[config.mk]
export PLATFORM = asap7
export DESIGN_NAME = hex_entry_encoder
export DESIGN_NICKNAME = d
export VERILOG_FILES = /design/src/rtl/hex_entry_encoder.sv
export SDC_FILE = /design/constraint.sdc
export NUM_CORES = 1
export LEC_CHECK = 0
export ABC_AREA = 0
export ABC_CLOCK_PERIOD_IN_PS = 555
export BUFFER_PORTS_ARGS = -buffer_cell BUFx2_ASAP7_75t_R
export CAP_MARGIN = 20
export CORE_MARGIN = 1
export CORE_UTILIZATION = 50
export CORNER = WC
export CTS_CLUSTER_SIZE = 14
export DETAILED_ROUTE_END_ITERATION = 8
export PLACE_DENSITY = 0.76
export SYNTH_ARGS = -nofsm -noshare
export SYNTH_HDL_FRONTEND = slang
export SYNTH_SLANG_ARGS = --single-unit
[constraint.sdc]
# times in ps, capacitances in fF
create_clock -name cmosClock -period 555 [get_ports cmosClock]
set_clock_uncertainty 10 [all_clocks]
set_input_delay 27.75 -clock cmosClock [delete_from_list [all_inputs] [get_ports cmosClock]]
set_output_delay 27.75 -clock cmosClock [all_outputs]
set_load 2 [all_outputs]
[src/rtl/hex_entry_encoder.sv]
`default_nettype none
// ============================================================================
//  Module      : hex_entry_encoder
//  Description : Debounced four-button hex byte editor with a committed-byte
//                valid/ready output port.
//  Revision    : 1.0 - initial release
// ============================================================================

module hex_entry_encoder #(
    parameter int DEBOUNCE_CYCLES = 250000
) (
    input  logic       cmosClock,
    input  logic       resetN,
    input  logic [3:0] pushButton,
    input  logic       dataReady,
    output logic [7:0] value,
    output logic       selectHigh,
    output logic [7:0] dataOut,
    output logic       dataValid
);

    localparam int                 c_CNT_W    = 20;
    localparam logic [c_CNT_W-1:0] c_CNT_LAST = c_CNT_W'(DEBOUNCE_CYCLES - 1);

    typedef enum logic [0:0] {
        ST_EDIT    = 1'b0,
        ST_PENDING = 1'b1
    } stateT;

    logic [3:0] r_syncMeta;
    logic [3:0] r_syncRaw;
    logic [3:0] w_syncPressed;
    logic [3:0] w_stable;
    logic [3:0] r_stableDly;
    logic [3:0] r_event;

    logic [7:0] r_value;
    logic       r_selectHigh;
    logic [7:0] r_dataOut;
    logic       r_dataValid;

    logic       w_inc;
    logic       w_dec;
    logic [3:0] w_nibble;
    logic [3:0] w_nibbleNext;
    logic [7:0] w_valueNext;

    stateT      r_state;
    stateT      w_stateNext;
    logic       w_capture;
    logic       w_release;

    // Raw buttons idle high, so the synchronizer resets to the released level.
    always_ff @(posedge cmosClock or negedge resetN) begin
        if (!resetN) begin
            r_syncMeta <= 4'hF;
            r_syncRaw  <= 4'hF;
        end else begin
            r_syncMeta <= pushButton;
            r_syncRaw  <= r_syncMeta;
        end
    end

    assign w_syncPressed = ~r_syncRaw;

    generate
        for (genvar g = 0; g < 4; g++) begin : g_debounce
            logic [c_CNT_W-1:0] r_count;
            logic               r_stable;

            always_ff @(posedge cmosClock or negedge resetN) begin
                if (!resetN) begin
                    r_count  <= '0;
                    r_stable <= 1'b0;
                end else if (w_syncPressed[g] != r_stable) begin
                    if (r_count == c_CNT_LAST) begin
                        r_stable <= w_syncPressed[g];
                        r_count  <= '0;
                    end else begin
                        r_count <= r_count + 1'b1;
                    end
                end else begin
                    r_count <= '0;
                end
            end

            assign w_stable[g] = r_stable;
        end
    endgenerate

    // Rising edge of the stable level gives one event per press, none on release.
    always_ff @(posedge cmosClock or negedge resetN) begin
        if (!resetN) begin
            r_stableDly <= 4'h0;
            r_event     <= 4'h0;
        end else begin
            r_stableDly <= w_stable;
            r_event     <= w_stable & ~r_stableDly;
        end
    end

    assign w_inc = r_event[0] & ~r_event[1];
    assign w_dec = r_event[1] & ~r_event[0];

    // Edits target the nibble selected before any coincident toggle.
    always_comb begin
        w_nibble     = r_selectHigh ? r_value[7:4] : r_value[3:0];
        w_nibbleNext = w_nibble;
        if (w_inc) begin
            w_nibbleNext = w_nibble + 4'd1;
        end else if (w_dec) begin
            w_nibbleNext = w_nibble - 4'd1;
        end
        w_valueNext = r_selectHigh ? {w_nibbleNext, r_value[3:0]}
                                   : {r_value[7:4], w_nibbleNext};
    end

    always_ff @(posedge cmosClock or negedge resetN) begin
        if (!resetN) begin
            r_value      <= 8'h00;
            r_selectHigh <= 1'b0;
        end else begin
            r_value      <= w_valueNext;
            r_selectHigh <= r_selectHigh ^ r_event[2];
        end
    end

    always_ff @(posedge cmosClock or negedge resetN) begin
        if (!resetN) begin
            r_state <= ST_EDIT;
        end else begin
            r_state <= w_stateNext;
        end
    end

    always_comb begin
        w_stateNext = r_state;
        w_capture   = 1'b0;
        w_release   = 1'b0;
        case (r_state)
            ST_EDIT: begin
                if (r_event[3]) begin
                    w_capture   = 1'b1;
                    w_stateNext = ST_PENDING;
                end
            end
            ST_PENDING: begin
                if (dataReady) begin
                    w_release   = 1'b1;
                    w_stateNext = ST_EDIT;
                end
            end
            default: begin
                w_stateNext = ST_EDIT;
            end
        endcase
    end

    // Capture uses the current value, so a coincident edit is not included.
    always_ff @(posedge cmosClock or negedge resetN) begin
        if (!resetN) begin
            r_dataOut   <= 8'h00;
            r_dataValid <= 1'b0;
        end else begin
            if (w_capture) begin
                r_dataOut   <= r_value;
                r_dataValid <= 1'b1;
            end else if (w_release) begin
                r_dataValid <= 1'b0;
            end
        end
    end

    assign value      = r_value;
    assign selectHigh = r_selectHigh;
    assign dataOut    = r_dataOut;
    assign dataValid  = r_dataValid;

endmodule

`default_nettype wire

; Yosys cells after proc, flatten, opt, wreduce, memory -nomap -nowiden
; Index checks and enable logic that the tools add are counted.
[op_classes]
addsub = 6
eq_ne = 8
mux = 19
bitwise = 9
reduce_logical = 5
[op_table]
columns = op, n
row1 = 20-bit two-way mux, 8
row2 = "20-bit by 1-bit adder with 20-bit output, second input constant", 4
row3 = "20-bit by 18-bit equality test with 1-bit output, second input constant", 4
row4 = 4-bit two-way mux, 3
row5 = 4-bit inverter, 2
row6 = 2-bit AND reduction, 4
row7 = 1-bit two-way mux, 7
row8 = "4-bit by 1-bit adder with 4-bit output, second input constant", 1
row9 = 4-bit bitwise AND, 1
row10 = 1-bit inequality test, 4
row11 = "4-bit by 1-bit subtractor with 4-bit output, second input constant", 1
row12 = 1-bit inverter, 3
row13 = 1-bit bitwise AND, 2
row14 = 1-bit case mux with 2 select lines, 1
row15 = 2-bit nonzero test, 1
row16 = 1-bit XOR, 1
[word_totals]
register_bits = 119
out_inout_bits = 18
word_cells = 65

; Longest topological paths before layout
; Gate-level depths: netlist of the first run.
[logic_depth]
word_depth = 4
depth_mapped = 7
ltp_nobuf = 5

; Worst setup path after synthesis of the first run
; No wires, ideal clock.
[synth_timing]
path_type = reg2reg
from = register g_debounce[0].r_count[0]
to = register g_debounce[0].r_count[16]
setup_time_ps = 33.8
t_arrival_ps = 482.5
setup_slack_ps = 28.7
stages_incl_launch_ff = 6
path_buffers = 0
synth_period_minus_slack_ps = 526.3
cell_sequence = DFFASRHQNx1 OR5x1 OR5x1 OR5x1 XOR2x2 AND2x2
[synth_between]
elab_chain_cells = 3
elab_cells_between_ends = 4
[synth_rtl]
columns = element, line
row1 = "start, declared", 68  ; logic [c_CNT_W-1:0] r_count;
row2 = "start signal, assigned", 80  ; r_count <= r_count + 1'b1;
row3 = 20-bit by 1-bit adder with 20-bit output or 20-bit by 18-bit equality test with 1-bit output (tied branches), "80, 76"
row4 = 20-bit two-way mux (*), 76  ; if (r_count == c_CNT_LAST) begin
row5 = 20-bit two-way mux (*), 75  ; end else if (w_syncPressed[g] != r_stable) begin
; Mark *: on every way between the ends. The rest lies on a longest branch, timed or not.
; A chain may end at the register's enable or synchronous reset.

; Worst setup path in the final report of the first run
[layout_timing]
from = register g_debounce[2].r_count[6]
to = register g_debounce[2].r_count[15]
[layout_between]
elab_chain_cells = 3
elab_cells_between_ends = 4
[layout_rtl]
columns = element, line
row1 = "start, declared", 68
row2 = "start signal, assigned", 80
row3 = 20-bit by 1-bit adder with 20-bit output or 20-bit by 18-bit equality test with 1-bit output (tied branches), "80, 76"
row4 = 20-bit two-way mux (*), 76
row5 = 20-bit two-way mux (*), 75
; Marks and branches as above.

==> metrics.txt, run 1 <==
Yosys cell types 22; Internal 0.2660 mW; CP peak stage delay roughly 110 ps; relative slew slack 0.4961; xor/xnor cell area share of the yosys netlist 0.06167; Initial Util 0.5137; CP max stage cell DFFASRHQNx1; Setup TNS 0 ps; Slew @ Worst Pin around 160 ps; Max VDD drop between 1 and 1.5 mV; Fin. Hold Viols 0; Layout area overhead 21.09%; final WL around 1300 µm; arrival time worst endpoint 592 ps; Setup Buffers After CTS 0; Clock Latency Late Sink between 100 and 150 ps; CP Class reg -> reg; CTS root buf BUFx4; Max Clk Rate between 1500 and 2000 MHz; Num CTS Buffers 17; Final Critical Period 513.1 ps; number of nets with antenna violations after routing 0; WHS around 10 ps; share of cells above drive strength 1 0.2845; DP Area between 90 and 100 µm²; DRC 0; hpwl dp ~840 µm; # fillers between 700 and 800; Critical path buffers and inverters 0; final RePlAce weighted congestion roughly 0.57; synthesized cell area about 81 µm²; Max Root-Sink Buffers 2; io pins 25; synth top area cells DFFASRHQNx1 56%, AND3x1 6.4%, NAND2x1 5.8%, XOR2x2 3.8%, AND2x2 3.6%; global-route wire length before repair 2138 µm; RSZ-0062 raised after global routing false; start of the worst register-to-register path g_debounce[2].r_count[6]; crit start category flip-flop; largest family of logic cells by synthesized area simple AND/OR/NAND/NOR gates; diode count 0; Reg clk slew, reported paths about 20 ps; Synth Warn # 1; area leader, netlist DFFASRHQNx1; DR vias/cell around 6.4; crit path from g_debounce[2].r_count[6]; Congestion Overflow GR 0; die height 14.70 µm; TritonCTS clock tree done; Syn Inst Count 502; pwr dens roughly 3700 nW/µm²; Vias roughly 5000; hold crit path type in -> async; die footprint roughly 220 µm²; Tcrit/Tclk final 0.9246; leakage power between 1000 and 1500 nW; Worst Path Max Fanout 7; Rows 46; Synth Area per Inst 0.1606 µm²; Hold Buf Count CTS 28; worst reg-to-reg path cell count 5; simple-gate share of the synthesized area 0.2718; sequential share of the synthesized area 0.5596; most numerous cell on the critical path OR4x1; H-tree lvl count 4; status finished clean; Yosys reg bits 119; final slew viol count 0; CP Capture Type flip-flop; required time worst endpoint 634 ps; combinational power share 0.058; Setup-failing EPs final 0; CP delay by family, top simple AND/OR/NAND/NOR gates; post-synthesis adder-cell area fraction 0; Clk pwr share 0.613; gr usage total 0.07630; area of the multi-input gates 32.66 µm²; first drt pass iteration count 4; Switching Share 0.2582; Num Clock Sinks around 120; Core Box Area approximately 160 µm²; Switch Pwr between 0.09 and 0.1 mW; Seq pwr share 0.329; DRT iter0 DRCs ~170; Final Cell Area between 90 and 100 µm²; DIE WIDTH 14.70 µm; crit-path cells OR4x1, OR5x1, OR4x1, XOR2x2, AND2x2; largest net degree at the start of global routing 71; post-synth top area share 0.5596; vias in the first global route slightly below 5000; I/O Buffers 24; Layout Nets approximately 700; WL/cell 1.574 µm; critical path depth 5; Max-cap violations 0; FF+latch area around 45 µm²; area fraction in compound gates after synthesis 0.07162
## routing by layer
layer	vias up	global-route usage	routed length, µm
M1	1967	-	-
M2	2901	0.1699	486
M3	218	0.1524	643
M4	27	0.03127	97
M5	0	0.02211	23
M6	0	0	0
M7	-	0	0
## worst min-delay path: cells and delay by family
family   cells  cell delay [ps]
buf+inv      5              159
## flip-flops by register name, indices dropped and copies added, names as in the netlist
| name | count |
|---|---|
| dataOut | 8 |
| dataValid | 1 |
| g_debounce.r_count | 80 |
| g_debounce.r_stable | 4 |
| r_event | 4 |
| r_stableDly | 4 |
| r_state | 1 |
| r_syncMeta | 4 |
| r_syncRaw | 4 |
| selectHigh | 1 |
| value | 8 |
## synthesized netlist by cell type
master / count
OR3x1: 30
BUFx2: 12
XNOR2x2: 12
AND2x2: 33
BUFx3: 2
OA21x2: 16
OR2x2: 20
OR4x1: 20
OAI21x1: 16
AND5x1: 1
AND3x1: 59
INVx1: 40
OR5x1: 13
AOI21x1: 3
DFFASRHQNx1: 119
XOR2x2: 19
AND4x1: 9
NOR2x1: 3
OA211x2: 3
AO21x1: 18
NAND2x1: 53
TIEHIx1: 1
## per-stage QoR
step	utilization	instances	total power, mW	worst slack, ps
after CTS	0.6215	794	0.3624	45.21
final	0.6220	795	0.3599	41.87
after global placement	0.5742	734	0.1383	56.68
after global routing	0.6220	795	0.3722	32.17
after floorplan	-	620	0.1326	28.66
after detailed placement	0.5742	734	0.1386	51.93
## layout by cell type, fill, tap and decap left out, types with 2 or more instances in the layout
cell / count
AND2x2: 33
AND3x1: 59
AND4x1: 9
AO21x1: 18
AOI21x1: 3
BUFx10: 19
BUFx2: 65
BUFx5: 2
BUFx8: 5
DFFASRHQNx1: 119
INVx1: 40
INVx3: 4
NAND2x1: 53
NOR2x1: 3
OA211x2: 3
OA21x2: 16
OAI21x1: 16
OR2x2: 20
OR3x1: 30
OR4x1: 20
OR5x1: 13
TIEHIx1: 119
XNOR2x2: 12
XOR2x2: 19
## power groups by stage
stage | combinational, mW | clock [mW] | sequential [mW]
after floorplan | 0.0115 | 0 | 0.121
after global placement | 0.0175 | 0 | 0.121
after detailed placement | 0.0177 | 0 | 0.121
after CTS | 0.0206 | 0.224 | 0.118
after global routing | 0.0224 | 0.231 | 0.118
final | 0.0209 | 0.221 | 0.118
## worst paths after layout
kind	slack, ps	to
max	42	g_debounce[2].r_count[15]
min	10	value[4]
max reg2reg	42	g_debounce[2].r_count[15]
min reg2reg	53	r_syncRaw[3]
max in group asynchronous	412	r_syncRaw[0]
min in group cmosClock	27	r_syncMeta[1]
## cell type report
class | instances | area share
inverters | 40 | 0.01792
multi-input cells | 328 | 0.3346
repair buffers | 65 | 0.05049
flip-flops and latches | 119 | 0.4621
well taps | 92 | 0.02748
clock buffers | 27 | 0.05019
clock inverters | 5 | 0.003883
tie cells | 119 | 0.05332
## cells by family after synthesis
logic type | after synthesis
AO/OA/AOI/OAI | 56
buffers and inverters | 54
AND/OR/NAND/NOR | 241
other | 1
flip-flops | 119
XOR/XNOR | 31
Power figures use the tool's default switching activity.
==> inputs of run 2 (changes only) <==
Settings changed: ABC_CLOCK_PERIOD_IN_PS 555 to 530.
Clock period 555 ps to 530 ps, I/O delays scaled along.
==> metrics.txt, run 2 (synthesized netlist as in run 1, its figures left out) <==
Congestion Overflow GR 0 (unchanged); Slew @ Worst Pin 151.5 ps (-9.793 ps); Non-Filler Instances 803 (+1.0%); pre-CTS setup slack 32.20 ps (-19.74 ps); hold crit path type in -> reg; Final Critical Period 505.1 ps (-8.008 ps); Inst Count DP 744 (+1.4%); combinational power share 0.059 (about the same); pwr dens 3929 nW/µm² (+6.6%); arrival time worst endpoint 583 ps (-9 ps); Max Clk Rate 1980 MHz (+1.6%); I/O Buffers 24 (unchanged); Clk pwr share 0.622 (+0.009); Core Box Area 156.9 µm² (unchanged); Max VDD drop 1.795 mV (+36%); Max Root-Sink Buffers 2 (unchanged); DIE WIDTH 14.70 µm (unchanged); Max-cap violations 0 (unchanged); global-route wire length before repair 2193 µm (+2.6%); start of the worst register-to-register path g_debounce[0].r_count[2]; hold path startpoint dataReady; Setup-failing EPs final 0 (unchanged); crit path from g_debounce[0].r_count[2]; Fin. Hold Viols 0 (unchanged); crit start category flip-flop; routed wl M3 643 µm (unchanged); required time worst endpoint 607 ps (-26 ps); die footprint 216.0 µm² (unchanged); DRT iter0 DRCs 130 (-22%); status finished clean; DR vias/cell 6.544 (+1.8%); Initial Util 0.5137 (unchanged); PnR worst setup slack 24.87 ps (-16.99 ps); Tcrit/Tclk final 0.9531 (+0.02850); leakage power 1038 nW (+2.0%); final slew viol count 0 (unchanged); gr usage total 0.07755 (+0.001247); share of cells above drive strength 1 0.2925 (+0.008051); reg-to-reg slack, setup 25 ps (-17 ps); hpwl dp 891.6 µm (+6.1%); CP Capture Type flip-flop; number of nets with antenna violations after routing 0 (unchanged); Setup TNS 0 ps (unchanged); io pins 25 (unchanged); most frequent cells in the layout 119 x DFFASRHQNx1, 119 x TIEHIx1, 70 x BUFx2, 59 x AND3x1, 53 x NAND2x1; Switching Share 0.2487 (-0.009456); WL/cell 1.592 µm (+1.1%); Rows 46 (unchanged); Num Clock Sinks 119 (unchanged); M4 WL post-DR 122 µm (+26%); TritonCTS clock tree done; largest net degree at the start of global routing 68 (-4.2%); vias in the first global route 4925 (+0.63%); CTS root buf BUFx4; Internal 0.2899 mW (+9.0%); CP Class reg -> reg; diode count 0 (unchanged); RSZ-0062 raised after global routing false; Vias 5255 (+2.8%); Reg with most FFs g_debounce.r_count; max FFs per register 80 (unchanged); Num CTS Buffers 17 (unchanged); H-tree lvl count 4 (unchanged); Layout Nets 706 (+1.3%); relative slew slack 0.5267 (+0.03060); Worst Path Max Fanout 4 (-3); Layout area overhead 22.25%; first drt pass iteration count 4 (unchanged); WL M2 486 µm (unchanged); die height 14.70 µm (unchanged); final RePlAce weighted congestion 0.5668 (about the same); Switch Pwr 0.09631 mW (+3.7%); final WL 1278 µm (+2.2%); Total Power 0.3872 mW (+7.6%); DRC 0 (unchanged); Seq pwr share 0.319 (-0.010); Clock Latency Late Sink 122 ps (-3 ps); Reg clk slew, reported paths 21 ps (about the same)
run 2: cell count changes in the layout (fill, tap and decap cells not counted), sizes merged:
cell / change
BUF: +9
INV: -1
run 2: layout make-up:
| type | count | area [µm²] |
|---|---|---|
| Inverter | 40 | 1.750 |
| Multi-Input combinational cell | 328 | 32.66 |
| Timing Repair Buffer | 74 | 5.599 |
| Clock buffer | 27 | 5.234 |
| Tap cell | 92 | 2.683 |
| Clock inverter | 4 | 0.3062 |
| Fill cell | 765 | 58.39 |
| Sequential cell | 119 | 45.11 |
| Tie cell | 119 | 5.205 |
run 2: final timing paths:
path / to / cells past startpoint
worst max-delay path: g_debounce[0].r_count[14] / 6
worst max register to register: g_debounce[0].r_count[14] / 6
max in group asynchronous: r_syncRaw[0] / 5
worst min-delay path: dataValid / 6
worst min register to register: r_syncRaw[1] / 1
min in group asynchronous: dataOut[6] / 5
run 2: what timing repair did:
item                                    CTS  global route
hold endpoints to repair                 73             0
hold buffers                             28             0
endpoints found under the setup margin    0             0
setup buffers                             0             0
run 2: per-stage QoR:
stage | hold WS (ps) | util | area [µm²]
finish | 5.747 | 0.6279 | 98.55
global route | 0.4919 | 0.6279 | 98.55
CTS | 1.562 | 0.6279 | 98.55
detailed placement | 23.43 | 0.5790 | 90.86
global placement | 23.28 | 0.5790 | 90.86
floorplan | -26.34 | - | 85.77
run 2: power by group through the flow:
stage | clock network (mW) | registers [mW] | logic, mW
after global routing | 0.252 | 0.124 | 0.0245
final | 0.241 | 0.123 | 0.0228
after global placement | 0 | 0.126 | 0.0193
after floorplan | 0 | 0.127 | 0.0120
after detailed placement | 0 | 0.126 | 0.0197
after CTS | 0.244 | 0.123 | 0.0227
run 2: per-layer routing:
metal	vias up	GRT usage	part of all wire
M2	2943	0.1771	0.38
M3	301	0.1564	0.50
M1	1984	-	-
M4	27	0.02308	0.095
M7	-	0	0
M5	0	0.02483	0.020
M6	0	0	0
run 2: worst max-delay path, stage by stage (launching register included):
cell         delay, ps
DFFASRHQNx1        106
OR5x1               80
OR5x1               87
BUFx2               46
OR3x1               59
XOR2x2              56
AND2x2              28
